$ cat config.mk
export PLATFORM = ihp-sg13g2
export DESIGN_NAME = wasm_operand_stack
export DESIGN_NICKNAME = d
export VERILOG_FILES = /design/src/rtl/wasm_stack_pkg.sv /design/src/rtl/wasm_stack_shifter.sv /design/src/rtl/wasm_operand_stack.sv
export SDC_FILE = /design/constraint.sdc
export NUM_CORES = 2
export LEC_CHECK = 0
export CORE_MARGIN = 22
export CORE_UTILIZATION = 65
export CTS_CLUSTER_DIAMETER = 100
export DETAILED_ROUTE_END_ITERATION = 12
export DONT_BUFFER_PORTS = 1
export PLACE_DENSITY = 0.9
export RECOVER_POWER = 50
export SLEW_MARGIN = 20
export SYNTH_ARGS = -nofsm -noshare
export SYNTH_HDL_FRONTEND = slang
export SYNTH_SLANG_ARGS = --single-unit
$ cat constraint.sdc
create_clock -name clk -period 2.3 [get_ports clk]
set_input_delay 0.115 -clock clk [delete_from_list [all_inputs] [get_ports clk]]
set_output_delay 0.115 -clock clk [all_outputs]
set_load 0.01 [all_outputs]
$ cat src/rtl/wasm_stack_pkg.sv
// Shared types and width helpers for the WASM operand stack.
// Define WASM_STK_DROPKEEP_EN to build the DROPKEEP compaction path.
package wasm_stack_pkg;

  typedef enum logic {
    OP_PUSHPOP  = 1'b0,
    OP_DROPKEEP = 1'b1
  } op_mode_e;

  typedef enum logic {
    ST_RUN = 1'b0,
    ST_ERR = 1'b1
  } state_e;

  localparam int DEF_WIDTH    = 32;
  localparam int DEF_DEPTH    = 16;
  localparam int DEF_POP_MAX  = 3;
  localparam int DEF_PUSH_MAX = 2;
  localparam int DEF_KEEP_MAX = 2;

  // Bits needed to hold a count in 0..n.
  function automatic int cnt_w(input int n);
    return $clog2(n + 1);
  endfunction

endpackage

$ cat src/rtl/wasm_stack_shifter.sv
// Combinational next-storage generator: pop shift, push insert, keep/drop compaction, zero fill.
// Index 0 is the stack bottom; the DROPKEEP path exists only with WASM_STK_DROPKEEP_EN.
module wasm_stack_shifter
  import wasm_stack_pkg::*;
#(
  parameter int WIDTH    = DEF_WIDTH,
  parameter int DEPTH    = DEF_DEPTH,
  parameter int POP_MAX  = DEF_POP_MAX,
  parameter int PUSH_MAX = DEF_PUSH_MAX,
  parameter int KEEP_MAX = DEF_KEEP_MAX
) (
  input  logic [DEPTH*WIDTH-1:0]      stk_i,
  input  logic [cnt_w(DEPTH)-1:0]     count_i,
  input  logic                        mode_i,
  input  logic [cnt_w(POP_MAX)-1:0]   pop_num_i,
  input  logic [cnt_w(PUSH_MAX)-1:0]  push_num_i,
  input  logic [PUSH_MAX*WIDTH-1:0]   push_data_i,
  input  logic [cnt_w(DEPTH)-1:0]     drop_num_i,
  input  logic [cnt_w(KEEP_MAX)-1:0]  keep_num_i,
  output logic [DEPTH*WIDTH-1:0]      stk_o
);

`ifndef WASM_STK_DROPKEEP_EN
  logic unused_dk;
  assign unused_dk = ^{drop_num_i, keep_num_i};
`endif

  always_comb begin
    int cnt;
    int base;
    int upto;
`ifdef WASM_STK_DROPKEEP_EN
    int lo;
    int src;
    lo  = 0;
    src = 0;
`endif
    stk_o = '0;
    cnt   = int'(count_i);
    base  = 0;
    upto  = 0;
    if (op_mode_e'(mode_i) == OP_PUSHPOP) begin
      base = cnt - int'(pop_num_i);
      upto = base + int'(push_num_i);
      for (int i = 0; i < DEPTH; i++) begin
        if (i < base) begin
          stk_o[i*WIDTH +: WIDTH] = stk_i[i*WIDTH +: WIDTH];
        end else if (i < upto && (i - base) < PUSH_MAX) begin
          stk_o[i*WIDTH +: WIDTH] = push_data_i[(i-base)*WIDTH +: WIDTH];
        end
      end
    end else begin
`ifdef WASM_STK_DROPKEEP_EN
      // Entries below the dropped band stay put; everything above slides down by drop_num.
      lo = cnt - int'(keep_num_i) - int'(drop_num_i);
      for (int i = 0; i < DEPTH; i++) begin
        src = i + int'(drop_num_i);
        if (i < lo) begin
          stk_o[i*WIDTH +: WIDTH] = stk_i[i*WIDTH +: WIDTH];
        end else if (src < DEPTH) begin
          stk_o[i*WIDTH +: WIDTH] = stk_i[src*WIDTH +: WIDTH];
        end
      end
`else
      stk_o = stk_i;
`endif
    end
  end

endmodule

$ cat src/rtl/wasm_operand_stack.sv
// Operand stack: registers, occupancy, legality check and RUN/ERR FSM; 1-cycle op latency.
// op_ready depends on state only; illegal ops halt the stack until err_clr. Macro: WASM_STK_DROPKEEP_EN.
module wasm_operand_stack
  import wasm_stack_pkg::*;
#(
  parameter int WIDTH    = DEF_WIDTH,
  parameter int DEPTH    = DEF_DEPTH,
  parameter int POP_MAX  = DEF_POP_MAX,
  parameter int PUSH_MAX = DEF_PUSH_MAX,
  parameter int KEEP_MAX = DEF_KEEP_MAX
) (
  input  logic                        clk,
  input  logic                        rst_n,
  input  logic                        op_valid,
  output logic                        op_ready,
  input  logic                        op_mode,
  input  logic [cnt_w(POP_MAX)-1:0]   pop_num,
  input  logic [cnt_w(PUSH_MAX)-1:0]  push_num,
  input  logic [PUSH_MAX*WIDTH-1:0]   push_data,
  input  logic [cnt_w(DEPTH)-1:0]     drop_num,
  input  logic [cnt_w(KEEP_MAX)-1:0]  keep_num,
  input  logic                        err_clr,
  output logic [POP_MAX*WIDTH-1:0]    pop_window,
  output logic [cnt_w(DEPTH)-1:0]     count,
  output logic                        full,
  output logic                        empty,
  output logic                        err_ovf,
  output logic                        err_udf
);

  localparam int CW = cnt_w(DEPTH);

  state_e                   state_q, state_d;
  logic [DEPTH*WIDTH-1:0]   stk_q, stk_d, stk_nxt;
  logic [CW-1:0]            count_q, count_d;
  logic                     err_ovf_q, err_ovf_d;
  logic                     err_udf_q, err_udf_d;

  wasm_stack_shifter #(
    .WIDTH    (WIDTH),
    .DEPTH    (DEPTH),
    .POP_MAX  (POP_MAX),
    .PUSH_MAX (PUSH_MAX),
    .KEEP_MAX (KEEP_MAX)
  ) u_shifter (
    .stk_i       (stk_q),
    .count_i     (count_q),
    .mode_i      (op_mode),
    .pop_num_i   (pop_num),
    .push_num_i  (push_num),
    .push_data_i (push_data),
    .drop_num_i  (drop_num),
    .keep_num_i  (keep_num),
    .stk_o       (stk_nxt)
  );

`ifndef WASM_STK_DROPKEEP_EN
  logic unused_dk;
  assign unused_dk = ^{drop_num, keep_num};
`endif

  always_comb begin
    int cnt;
    int pop;
    int push;
`ifdef WASM_STK_DROPKEEP_EN
    int drop;
    int keep;
    drop = int'(drop_num);
    keep = int'(keep_num);
`endif
    state_d   = state_q;
    stk_d     = stk_q;
    count_d   = count_q;
    err_ovf_d = err_ovf_q;
    err_udf_d = err_udf_q;
    cnt       = int'(count_q);
    pop       = int'(pop_num);
    push      = int'(push_num);
    case (state_q)
      ST_RUN: begin
        if (op_valid) begin
          if (op_mode_e'(op_mode) == OP_PUSHPOP) begin
            if (pop > cnt) begin
              err_udf_d = 1'b1;
              state_d   = ST_ERR;
            end else if (cnt - pop + push > DEPTH) begin
              err_ovf_d = 1'b1;
              state_d   = ST_ERR;
            end else begin
              stk_d   = stk_nxt;
              count_d = CW'(cnt - pop + push);
            end
          end else begin
`ifdef WASM_STK_DROPKEEP_EN
            if (keep + drop > cnt) begin
              err_udf_d = 1'b1;
              state_d   = ST_ERR;
            end else begin
              stk_d   = stk_nxt;
              count_d = CW'(cnt - drop);
            end
`else
            // Compaction not built: DROPKEEP is a silent no-op.
            state_d = ST_RUN;
`endif
          end
        end
      end
      ST_ERR: begin
        if (err_clr) begin
          state_d   = ST_RUN;
          err_ovf_d = 1'b0;
          err_udf_d = 1'b0;
        end
      end
      default: state_d = ST_RUN;
    endcase
  end

  always_ff @(posedge clk or negedge rst_n) begin
    if (!rst_n) begin
      state_q   <= ST_RUN;
      stk_q     <= '0;
      count_q   <= '0;
      err_ovf_q <= 1'b0;
      err_udf_q <= 1'b0;
    end else begin
      state_q   <= state_d;
      stk_q     <= stk_d;
      count_q   <= count_d;
      err_ovf_q <= err_ovf_d;
      err_udf_q <= err_udf_d;
    end
  end

  // Window lane j reads entry count-1-j; lanes past the bottom read zero.
  always_comb begin
    int idx;
    idx        = 0;
    pop_window = '0;
    for (int j = 0; j < POP_MAX; j++) begin
      idx = int'(count_q) - 1 - j;
      if (idx >= 0 && idx < DEPTH) begin
        pop_window[j*WIDTH +: WIDTH] = stk_q[idx*WIDTH +: WIDTH];
      end
    end
  end

  assign op_ready = (state_q == ST_RUN);
  assign count    = count_q;
  assign full     = (count_q == CW'(DEPTH));
  assign empty    = (count_q == '0);
  assign err_ovf  = err_ovf_q;
  assign err_udf  = err_udf_q;

endmodule

$ cat ihp-sg13g2_excerpts/config.mk
# Excerpt of ihp-sg13g2/config.mk
# A value set with ?= is a default, which the design's own settings replace.
export DONT_USE_CELLS += \
sg13g2_lgcp_1 \
sg13g2_sighold \
sg13g2_slgcp_1 \
sg13g2_dfrbp_2
export MIN_ROUTING_LAYER    ?= Metal2
export MAX_ROUTING_LAYER    ?= Metal5
$ cat ihp-sg13g2_excerpts/tech.lef
# Excerpt of ihp-sg13g2/lef/sg13g2_tech.lef
LAYER Metal1
  TYPE ROUTING ;
  DIRECTION HORIZONTAL ;
  PITCH 0.42 ;
  WIDTH 0.16 ;
END Metal1
LAYER Metal2
  TYPE ROUTING ;
  DIRECTION VERTICAL ;
  PITCH 0.48 ;
  WIDTH 0.20 ;
END Metal2
LAYER Metal3
  TYPE ROUTING ;
  DIRECTION HORIZONTAL ;
  PITCH 0.42 ;
  WIDTH 0.20 ;
END Metal3
LAYER Metal4
  TYPE ROUTING ;
  DIRECTION VERTICAL ;
  PITCH 0.48 ;
  WIDTH 0.20 ;
END Metal4
LAYER Metal5
  TYPE ROUTING ;
  DIRECTION HORIZONTAL ;
  PITCH 0.42 ;
  WIDTH 0.20 ;
END Metal5
# Excerpt of ihp-sg13g2/lef/sg13g2_stdcell.lef
SITE CoreSite
  CLASS CORE ;
  SIZE 0.48 BY 3.78 ;
END CoreSite
$ cat ihp-sg13g2_excerpts/setRC.tcl
# Excerpt of ihp-sg13g2/setRC.tcl
# Resistance in kohm and capacitance in pF, per um of wire. Final timing uses extracted values instead.
set_layer_rc -layer Metal2 -resistance 2.53519E-03 -capacitance 1.69121E-04
set_layer_rc -layer Metal3 -resistance 1.54329E-03 -capacitance 1.82832E-04
set_layer_rc -layer Metal4 -resistance 6.31424E-04 -capacitance 1.66454E-04
set_layer_rc -layer Metal5 -resistance 6.84051E-04 -capacitance 8.57431E-05
set_wire_rc -signal -resistance 2.07259E-03 -capacitance 1.73072E-04
set_wire_rc -clock -resistance 2.48603E-03 -capacitance 1.44812E-04
$ cat ihp-sg13g2_excerpts/cells.lib
/* Excerpt of the cell library that the flow read, with its values unchanged. It holds, for a
   selection of cell families, the type with the most total area after synthesis. It also covers
   part of the worst setup path after layout. Delay tables are given for some arcs of that path, cut
   to the rows and columns near its slews and loads. Everything else is left out. */
/* ihp-sg13g2/lib/sg13g2_stdcell_typ_1p20V_25C.lib */
library (sg13g2_stdcell_typ_1p20V_25C) {
  delay_model : table_lookup;
  capacitive_load_unit (1,pf);
  leakage_power_unit : "1pW";
  time_unit : "1ns";
  voltage_unit : "1V";
  input_threshold_pct_fall : 50;
  input_threshold_pct_rise : 50;
  nom_temperature : 25;
  nom_voltage : 1.2;
  output_threshold_pct_fall : 50;
  output_threshold_pct_rise : 50;
  slew_lower_threshold_pct_fall : 20;
  slew_lower_threshold_pct_rise : 20;
  slew_upper_threshold_pct_fall : 80;
  slew_upper_threshold_pct_rise : 80;
  operating_conditions (sg13g2_stdcell_typ_1p20V_25C) {
    process : 1;
    temperature : 25;
    voltage : 1.2;
  }
  lu_table_template (TIMING_DELAY_7x7ds1) {
    variable_1 : input_net_transition;
    variable_2 : total_output_net_capacitance;
  }
  cell (sg13g2_buf_8) {
    area : 23.5872;
    pin (X) {
      direction : "output";
      function : "A";
      max_capacitance : 2.4;
      timing () {
        related_pin : "A";
        timing_sense : positive_unate;
        timing_type : combinational;
        cell_rise (TIMING_DELAY_7x7ds1) {
          index_1 ("0.0186, 0.0966");
          index_2 ("0.001, 0.1872, 0.312");
          values ( \
            "0.0558704, 0.128711, 0.172578", \
            "0.0936785, 0.167695, 0.211413" \
          );
        }
      }
    }
    pin (A) {
      direction : "input";
      capacitance : 0.00856578;
      rise_capacitance : 0.00870885;
      fall_capacitance : 0.00842272;
    }
  }
  cell (sg13g2_dfrbpq_1) {
    area : 48.9888;
    cell_leakage_power : 510.516;
    pin (Q) {
      direction : "output";
      function : "IQ";
      max_capacitance : 0.3;
    }
    pin (CLK) {
      direction : "input";
      capacitance : 0.00276968;
      rise_capacitance : 0.00296935;
      fall_capacitance : 0.00253673;
    }
    pin (D) {
      direction : "input";
      capacitance : 0.00141962;
      rise_capacitance : 0.00140953;
      fall_capacitance : 0.00142972;
    }
    pin (RESET_B) {
      direction : "input";
      capacitance : 0.00508666;
      rise_capacitance : 0.00509659;
      fall_capacitance : 0.00507838;
    }
    ff (IQ,IQN) {
      clear : "RESET_B'";
      clocked_on : "CLK";
      next_state : "D";
    }
  }
  cell (sg13g2_mux4_1) {
    area : 38.1024;
    cell_leakage_power : 464.975;
    pin (X) {
      direction : "output";
      function : "(A0*(!S0*!S1))+(A1*(S0*!S1))+(A2*(!S0*S1))+(A3*(S0*S1))";
      max_capacitance : 0.3;
      timing () {
        related_pin : "A2";
        timing_sense : positive_unate;
        timing_type : combinational;
        cell_rise (TIMING_DELAY_7x7ds1) {
          index_1 ("0.0186, 0.0966");
          index_2 ("0.001, 0.0234");
          values ( \
            "0.14247, 0.223085", \
            "0.176387, 0.257096" \
          );
        }
      }
    }
    pin (A0) {
      direction : "input";
      capacitance : 0.0027824;
      rise_capacitance : 0.00282588;
      fall_capacitance : 0.00273892;
    }
    pin (A1) {
      direction : "input";
      capacitance : 0.00275974;
      rise_capacitance : 0.00280055;
      fall_capacitance : 0.00271894;
    }
    pin (A2) {
      direction : "input";
      capacitance : 0.00278105;
      rise_capacitance : 0.0028228;
      fall_capacitance : 0.0027393;
    }
    pin (A3) {
      direction : "input";
      capacitance : 0.00284281;
      rise_capacitance : 0.00288339;
      fall_capacitance : 0.00280222;
    }
    pin (S0) {
      direction : "input";
      capacitance : 0.00824878;
      rise_capacitance : 0.00983066;
      fall_capacitance : 0.0066669;
    }
    pin (S1) {
      direction : "input";
      capacitance : 0.00501805;
      rise_capacitance : 0.0050733;
      fall_capacitance : 0.0049628;
    }
  }
  cell (sg13g2_nor2_2) {
    area : 10.8864;
    pin (Y) {
      direction : "output";
      function : "!(A+B)";
      max_capacitance : 0.3;
      timing () {
        related_pin : "A";
        timing_sense : negative_unate;
        timing_type : combinational;
        cell_rise (TIMING_DELAY_7x7ds1) {
          index_1 ("0.0186, 0.0966");
          index_2 ("0.001, 0.0234");
          values ( \
            "0.0393946, 0.106203", \
            "0.0627281, 0.136898" \
          );
        }
      }
    }
    pin (A) {
      direction : "input";
      capacitance : 0.00580332;
      rise_capacitance : 0.0057576;
      fall_capacitance : 0.00584904;
    }
    pin (B) {
      direction : "input";
      capacitance : 0.00560432;
      rise_capacitance : 0.00575112;
      fall_capacitance : 0.00545751;
    }
  }
  cell (sg13g2_o21ai_1) {
    area : 9.072;
    cell_leakage_power : 126.64;
    pin (Y) {
      direction : "output";
      function : "!((A1+A2)*B1)";
      max_capacitance : 0.3;
      timing () {
        related_pin : "A1";
        timing_sense : negative_unate;
        timing_type : combinational;
        cell_rise (TIMING_DELAY_7x7ds1) {
          index_1 ("0.0966, 0.174, 0.3294");
          index_2 ("0.001, 0.0234");
          values ( \
            "0.0953483, 0.256032", \
            "0.113884, 0.283765", \
            "0.14018, 0.334521" \
          );
        }
      }
    }
    pin (A1) {
      direction : "input";
      capacitance : 0.00337155;
      rise_capacitance : 0.00346418;
      fall_capacitance : 0.00327892;
    }
    pin (A2) {
      direction : "input";
      capacitance : 0.0033406;
      rise_capacitance : 0.00352754;
      fall_capacitance : 0.00315366;
    }
    pin (B1) {
      direction : "input";
      capacitance : 0.00320963;
      rise_capacitance : 0.00329962;
      fall_capacitance : 0.00311964;
    }
  }
}
Yosys cells after proc, flatten, opt, wreduce, memory -nomap -nowiden --
Cells that the tools add are included.
Storage, ports and cells: input port bits 80, logic and storage cells 217, register bits 520, output and inout port bits 106
Operators by class: reductions and logical operators 39, $add $sub $neg 21, shift operators 19, eq/ne operators 7, muxes and demuxes 35, bitwise gates (word level) 20, $lt $le $gt $ge 56
Operator list (number):
- $shiftx A64 B32 Y32 | 16
- $mux W32 | 19
- $lt A32 B3 Y1 const B | 16
- $lt A5 B32 Y1 const A | 16
- $shiftx A512 B11 Y32 | 1
- $shiftx A512 B12 Y32 | 1
- $shiftx A512 B32 Y32 | 1
- $lt A4 B32 Y1 const A | 8
- $sub A5 B32 Y32 const A | 8
- $lt A3 B32 Y1 const A | 4
- $sub A4 B32 Y32 const A | 4
- $reduce_and A6 Y1 | 16
- $lt A1 B32 Y1 const A | 2
- $lt A2 B32 Y1 const A | 2
- $sub A3 B32 Y32 const A | 2
- $add A32 B3 Y32 | 1
- $ge A32 B1 Y1 const B | 1
- $gt A32 B6 Y1 const B | 1
- $lt A32 B6 Y1 const B | 1
- $sub A1 B32 Y32 const A | 1
- $sub A2 B32 Y32 const A | 1
- $not A1 Y1 | 20
- $logic_and A1 B1 Y1 | 19
- $mux W1 | 13
- other kinds (16) | 23

Logic depth before layout (Yosys ltp) --
depth in word-level cells 8, depth in mapped cells 15, depth with buffers taken out 10

Cells and area by module --
From an unflattened synthesis, not the netlist that was laid out.
Unflattened totals: cells, all modules 5650, area total of the unflattened synthesis 83923.5 um^2
Modules (own cells, without submodules):
- wasm_operand_stack | cells each 3511, area an instance 63799.8 um^2, sequential area each 25474.2 um^2, instances 1
- wasm_stack_shifter | cells each 2139, area an instance 20123.7 um^2, sequential area each 0.0 um^2, instances 1

Worst setup path after synthesis --
Ideal clock, no wire load.
kind register to register, start point register count_q[1] (netlist: count[1]), end point register stk_q[323], data required time 2.173 ns, setup slack 0.531 ns, arrival time 1.642 ns, setup time 0.127 ns, clock period less this slack 1.769 ns, cell stages (with the launch flop) 15, cells stage by stage dfrbpq_1 buf_16 xnor2_1 buf_8 xnor2_1 mux2_1 buf_8 a21oi_2 a21o_1 a21oi_2 buf_8 or2_2 buf_8 buf_8 o21ai_1
Between the ends: cells in the longest elaborated chain, start to end 5, elaborated cells on any way between the ends 15, those cells by class add/sub: 3; order compare: 5; shift: 1; mux: 1; bitwise: 3; reduce/logical: 2
RTL lines:
- start, declared | line wasm_operand_stack.sv:35 | logic [CW-1:0] count_q, count_d;
- start signal, assigned | line wasm_operand_stack.sv:131 | count_q <= count_d;
- $sub A5 B2 Y6 | line wasm_stack_shifter.sv:43, wasm_operand_stack.sv:87
- $add A32 B3 Y32 or $sub A5 B32 Y32 (tied branches)
- $gt A32 B6 Y1, or another cell as far along | line wasm_operand_stack.sv:87 | end else if (cnt - pop + push > DEPTH) begin
- $not A1 Y1 (no line) or $logic_and A1 B1 Y1 (tied branches)
- $reduce_and A6 Y1 (no line) or $mux W32 (tied branches)
- end signal, assigned | line wasm_operand_stack.sv:130 | stk_q <= stk_d;
- end, declared | line wasm_operand_stack.sv:34 | logic [DEPTH*WIDTH-1:0] stk_q, stk_d, stk_nxt;
Several ways; a longest one is shown, not always the timed one. A chain may end at the register's enable or synchronous reset.

Worst setup path after layout --
start point register count_q[1] (netlist: count[1]), end point output pop_window[29]
Between the ends: cells in the longest elaborated chain, start to end 4, elaborated cells on any way between the ends 6, those cells by class add/sub: 1; order compare: 2; shift: 1; mux: 1; reduce/logical: 1
RTL lines:
- $sub A5 B1 Y6 (*) | line wasm_operand_stack.sv:143 | idx = int'(count_q) - 1 - j;
- parallel branches: the longest is 2 deep, another holds $shiftx A512 B11 Y32
- $mux W32 (*) | line wasm_operand_stack.sv:144 | if (idx >= 0 && idx < DEPTH) begin
- end, declared | line wasm_operand_stack.sv:23 | output logic [POP_MAX*WIDTH-1:0] pop_window,
Every way passes the cells marked *.

Use of the excerpt's cells after synthesis --
Instances and area:
- dfrbpq_1 | number 520, area of all instances 25474.2 um^2
- o21ai_1 | number 884, area of all instances 8019.6 um^2
- mux4_1 | number 135, area of all instances 5143.8 um^2
- buf_8 | number 56, area of all instances 1320.9 um^2
- nor2_2 | number 2, area of all instances 21.8 um^2
- other types (35) | number 3113, area of all instances 29538.7 um^2
- total | number 4710, area of all instances 69519.0 um^2

Worst setup path after layout, arc by arc --
With extracted wires. A load is pins plus wire; the timer also models wire resistance, so a delay can differ from the table's value at that load.
Start of the path: kind register to output, clock arrival at the launching flip-flop 0.3452 ns
Arcs:
- dfrbpq_2 | pins CLK->Q, transitions rise->rise, wire delay to the input 0.0000 ns, input transition 0.0232 ns, fanout 6, output load 0.0389 pF, arc delay 0.2288 ns
- buf_8 | pins A->X, transitions rise->rise, wire delay to the input 0.0005 ns, input transition 0.0890 ns, fanout 8, output load 0.0386 pF, arc delay 0.1047 ns
- buf_4 | pins A->X, transitions rise->rise, wire delay to the input 0.0008 ns, input transition 0.0344 ns, fanout 8, output load 0.0694 pF, arc delay 0.1326 ns
- nor2b_2 | pins B_N->Y, transitions rise->rise, wire delay to the input 0.0034 ns, input transition 0.0846 ns, fanout 2, output load 0.0086 pF, arc delay 0.1332 ns
- buf_1 | pins A->X, transitions rise->rise, wire delay to the input 0.0001 ns, input transition 0.0623 ns, fanout 1, output load 0.0158 pF, arc delay 0.1118 ns
- a22oi_1 | pins B1->Y, transitions rise->fall, wire delay to the input 0.0004 ns, input transition 0.0728 ns, fanout 1, output load 0.0129 pF, arc delay 0.1108 ns
- o21ai_1 | pins A1->Y, transitions fall->rise, wire delay to the input 0.0003 ns, input transition 0.1108 ns, fanout 1, output load 0.0056 pF, arc delay 0.1318 ns
- buf_2 | pins A->X, transitions rise->rise, wire delay to the input 0.0000 ns, input transition 0.0951 ns, fanout 3, output load 0.0233 pF, arc delay 0.1271 ns
- a21o_1 | pins B1->X, transitions rise->rise, wire delay to the input 0.0007 ns, input transition 0.0589 ns, fanout 1, output load 0.0093 pF, arc delay 0.0953 ns
- mux4_1 | pins A2->X, transitions rise->rise, wire delay to the input 0.0001 ns, input transition 0.0522 ns, fanout 1, output load 0.0083 pF, arc delay 0.1832 ns
- mux2_1 | pins A1->X, transitions rise->rise, wire delay to the input 0.0001 ns, input transition 0.0576 ns, fanout 1, output load 0.0090 pF, arc delay 0.1169 ns
- a21oi_2 | pins A2->Y, transitions rise->fall, wire delay to the input 0.0001 ns, input transition 0.0534 ns, fanout 1, output load 0.0139 pF, arc delay 0.0818 ns
- nor2_2 | pins A->Y, transitions fall->rise, wire delay to the input 0.0002 ns, input transition 0.0934 ns, fanout 1, output load 0.0234 pF, arc delay 0.1351 ns
- buf_2 | pins A->X, transitions rise->rise, wire delay to the input 0.0009 ns, input transition 0.1167 ns, fanout 1, output load 0.0139 pF, arc delay 0.1200 ns
At the end point: arrival time 2.1662 ns, data required time 2.1850 ns, setup slack 0.0188 ns

==> results.md <==
GRT:
- Global routing used 22.0% of the available tracks across all layers.
- Entering global routing, the biggest net connects 21 pins.
- The initial antenna violation count is 0.
- The first global-routing pass estimated 342000 um of wire.
- The via count of the first global-routing pass came to 40800.
- Summed over all layers, the global routing overflow is 0.

Synthesis:
- Synthesis handed over a netlist of 4710 instances.
- The number of nets handed over by synthesis was 4790.
- The sequential area share after synthesis is 36.6%.
- For this run, the number of Yosys warnings is 1.
- The mean post-synth cell area is 14.8 um^2.
- The most used flip-flop cell after synthesis is sg13g2_dfrbpq_1.
- The area of the mapped netlist is 69500 um^2.
- The number of distinct library cells after synthesis is 40.
- The synthesized design contains 520 register bits.

STA:
- Setup repair after global routing could not meet its margin everywhere.
- The setup violation total in the final timing report is 0.
- The maximum clock frequency is 438 MHz.
- The number of max-fanout violations in the final report came to 1.
- The worst path uses 99.2% of the clock period.
- The setup TNS after final layout is 0 ps.
- The clock skew after layout is 16.1 ps.
- The final max-slew violation count came to 0.
- The final worst slack is 18.7 ps.
- The minimum period implied by the final worst setup slack is 2280 ps.
- The total count of hold-check failures in the final report is 0.
- The relative slew slack is 65.9%.
- The slew at the pin closest to its max-slew limit is 856 ps.

Job:
- Across the run, the number of max-cap violations was 0.

Critical path:
- The cell that appears most often on the critical path is sg13g2_buf_2.
- The count of buffer and inverter cells on the critical path is 5.
- On the worst path, the slowest cell contributes a delay of 230 ps.
- The signal on the critical path passes through buf_8, buf_4, nor2b_2, buf_1, a22oi_1, o21ai_1, buf_2, a21o_1, mux4_1, mux2_1, a21oi_2, nor2_2, buf_2.
- The critical path start-end classification is reg -> out.
- The data required time of the critical path is 2180 ps.
- STA puts the critical path data arrival time at 2170 ps.
- The maximum fanout along the worst path is 8.
- The kind of end point of the critical path is an output pin.
- The critical-path cell with the highest stage delay is sg13g2_dfrbpq_2.
- The family with the most delay on the worst path is buffers and inverters.
- The category of the worst setup path launch point is a flop.

Route:
- The residual DRC count is 0.
- The routed design has 246000 um of wire.
- Dividing the detail-routed via count by the number of cells gives 8.93.
- The average wire per standard cell is 47.8 um.
- The number of nets with antenna violations after detailed routing is 0.
- The pre-antenna-repair detailed-routing pass consisted of 6 iterations.
- The detailed router finished its first iteration with 7993 violations.
- The via total after detailed routing is 45900.

Die:
- Once the floorplan was initialized, standard cells occupied 65.4% of the core.
- The die is 371 um tall.
- The core region is 106000 um^2.
- The die covers 138000 um^2.
- The die is 371 um wide.
- The number of placement rows is 86.
- The well tap count is 0.
- The count of pins on the block boundary is 186.

Clock tree:
- The CTS H-tree depth is 4.
- TritonCTS built the clock tree.
- Clock-pin slew was measured on the worst setup and hold paths at 30 ps.
- The number of buffers added by the clock tree synthesis step is 83.
- The clock reaches the later pin of the worst-skew pair after 360 ps.
- In this run the clock root is driven by a sg13g2_buf_16.
- The maximum count of clock buffers along a single path is 3.
- Counting every sink on the clock net gives 520.

Placement:
- The HPWL after detailed placement is 172000 um.
- The global placement routability congestion is 0.659.
- The port buffer count is 0.
- The total cell area at the placement stage is 70200 um^2.
- The worst-case setup slack after placement is -8.69 ps.

Layout:
- The post-route cell area is 76100 um^2.
- The signed area change from the synthesized netlist to the final layout is 9.50%.
- Counting the fill cells in the layout gives 4264.
- The proportion of layout cells with a drive suffix above 1 is 11.2%.
- The final-stage net count is 5204.
- The most frequent standard cell in the layout excluding fill and tap cells is sg13g2_o21ai_1.
- Across the whole layout, storage elements account for 25500 um^2.
- The number of inserted diodes is 0.
- The top cell types in the final layout, fill and taps aside, are sg13g2_o21ai_1 (884), sg13g2_nand2_1 (576), sg13g2_buf_1 (545), sg13g2_dfrbpq_1 (515), sg13g2_a22oi_1 (376).
- The multi-input combinational cell area is 36600 um^2.

Power:
- The analysis attributes to cell leakage a power of 2.52 uW.
- In this run the power density over the cells is 538 nW/um^2.
- Across the VDD grid, the largest voltage drop is 21.4 mV.

Min path:
- The worst hold path belongs to the class in -> reg.

Run status:
- The final reports fail on fanout limit.
- The run finished, with violations left.
-- flip-flops by register name, summed over array words and instances (netlist names) --
signal and cells:
count 5, err_ovf 1, err_udf 1, state_q 1, stk_q 512
-- cell usage after synthesis, types with 8 or more instances --
master	n	share of area, %
sg13g2_a21o_1	66	1.2
sg13g2_a21oi_1	332	4.3
sg13g2_a221oi_1	60	1.3
sg13g2_a22oi_1	376	5.9
sg13g2_and2_1	178	2.3
sg13g2_buf_1	275	2.9
sg13g2_buf_16	13	0.85
sg13g2_buf_2	231	3.0
sg13g2_buf_4	82	1.7
sg13g2_buf_8	56	1.9
sg13g2_dfrbpq_1	520	37
sg13g2_inv_1	76	0.60
sg13g2_mux2_1	125	3.3
sg13g2_mux4_1	135	7.4
sg13g2_nand2_1	582	6.1
sg13g2_nand2b_1	171	2.2
sg13g2_nand3_1	68	0.89
sg13g2_nand3b_1	10	0.18
sg13g2_nand4_1	8	0.13
sg13g2_nor2_1	236	2.5
sg13g2_nor2b_1	31	0.40
sg13g2_nor3_1	69	0.90
sg13g2_nor4_1	20	0.31
sg13g2_o21ai_1	884	12
sg13g2_or2_1	64	0.84
sg13g2_xnor2_1	15	0.31
-- metrics by stage --
step | power, uW | util, % | hold slack [ps] | std cells
after global routing | 41600 | 71.7 | 46.4 | 5140
after floorplan | 25000 | - | 189 | 4710
after CTS | 39200 | 70.8 | 11.0 | 5110
after detailed placement | 29500 | 66.1 | 203 | 4989
after global placement | 29100 | 66.1 | 192 | 4989
final | 41000 | 71.7 | 72.5 | 5140
-- worst paths after layout --
| check | start | endpoint | slack (ps) | depth (start not counted) |
|---|---|---|---|---|
| setup reg to reg | count[0] | stk_q[242] | 30 | 10 |
| max in group asynchronous | rst_n | stk_q[151] | 890 | 6 |
| min in group asynchronous | rst_n | count[3] | 350 | 1 |
| setup / recovery | count[1] | pop_window[29] | 20 | 13 |
| hold reg to reg | stk_q[103] | stk_q[103] | 320 | 2 |
| hold / removal | op_mode | count[3] | 70 | 4 |
-- cells by family (layout without fill, tap and decap cells) --
logic type	count (synthesis)	count (layout)	share of synthesized area, %
AO/OA/AOI/OAI	1723	1723	24.3
XOR/XNOR	17	17	0.355
buffers and inverters	735	1165	11.0
flip-flops	520	520	36.6
multiplexers	261	261	10.7
AND/OR/NAND/NOR	1454	1454	17.1
-- where the power goes --
group	switching (uW)	internal (uW)
clock	3170	6130
sequential	641	13200
combinational	11000	6840
total	14800	26200
-- worst register-to-register path, stage delays in order, from the launching register on --
cell	delay, ps
sg13g2_dfrbpq_2	230
sg13g2_nand2b_1	140
sg13g2_buf_1	150
sg13g2_buf_1	190
sg13g2_nand2_1	120
sg13g2_buf_2	180
sg13g2_buf_1	220
sg13g2_and2_1	140
sg13g2_a21oi_2	250
sg13g2_dlygate4sd3_1	470
sg13g2_o21ai_1	50
-- metal layers --
layer   wire length, um  global-route usage [%]  share of wire [%]
Metal3            98100                    32.8                 40
Metal4            55500                    8.83                 23
Metal5             8520                    1.27                3.5
Metal2            83700                    47.2                 34
-- repair_timing --
action,4_1_cts,5_1_grt
setup endpoints to repair,103,118
pin swaps,5,15
resized for setup,124,136
hold buffers,11,19
endpoints found under the hold margin,15,29
setup buffers,9,11
-- area by class of cell --
class                      count  share of cell area (%)
clock buffer                  97                    5.78
clock inverter                 4                  0.0381
inverter                      78                   0.565
multi-input combinational   3455                    48.1
sequential                   520                    33.5
timing repair buffer         986                    12.0
(Power assumes the default switching activity.)
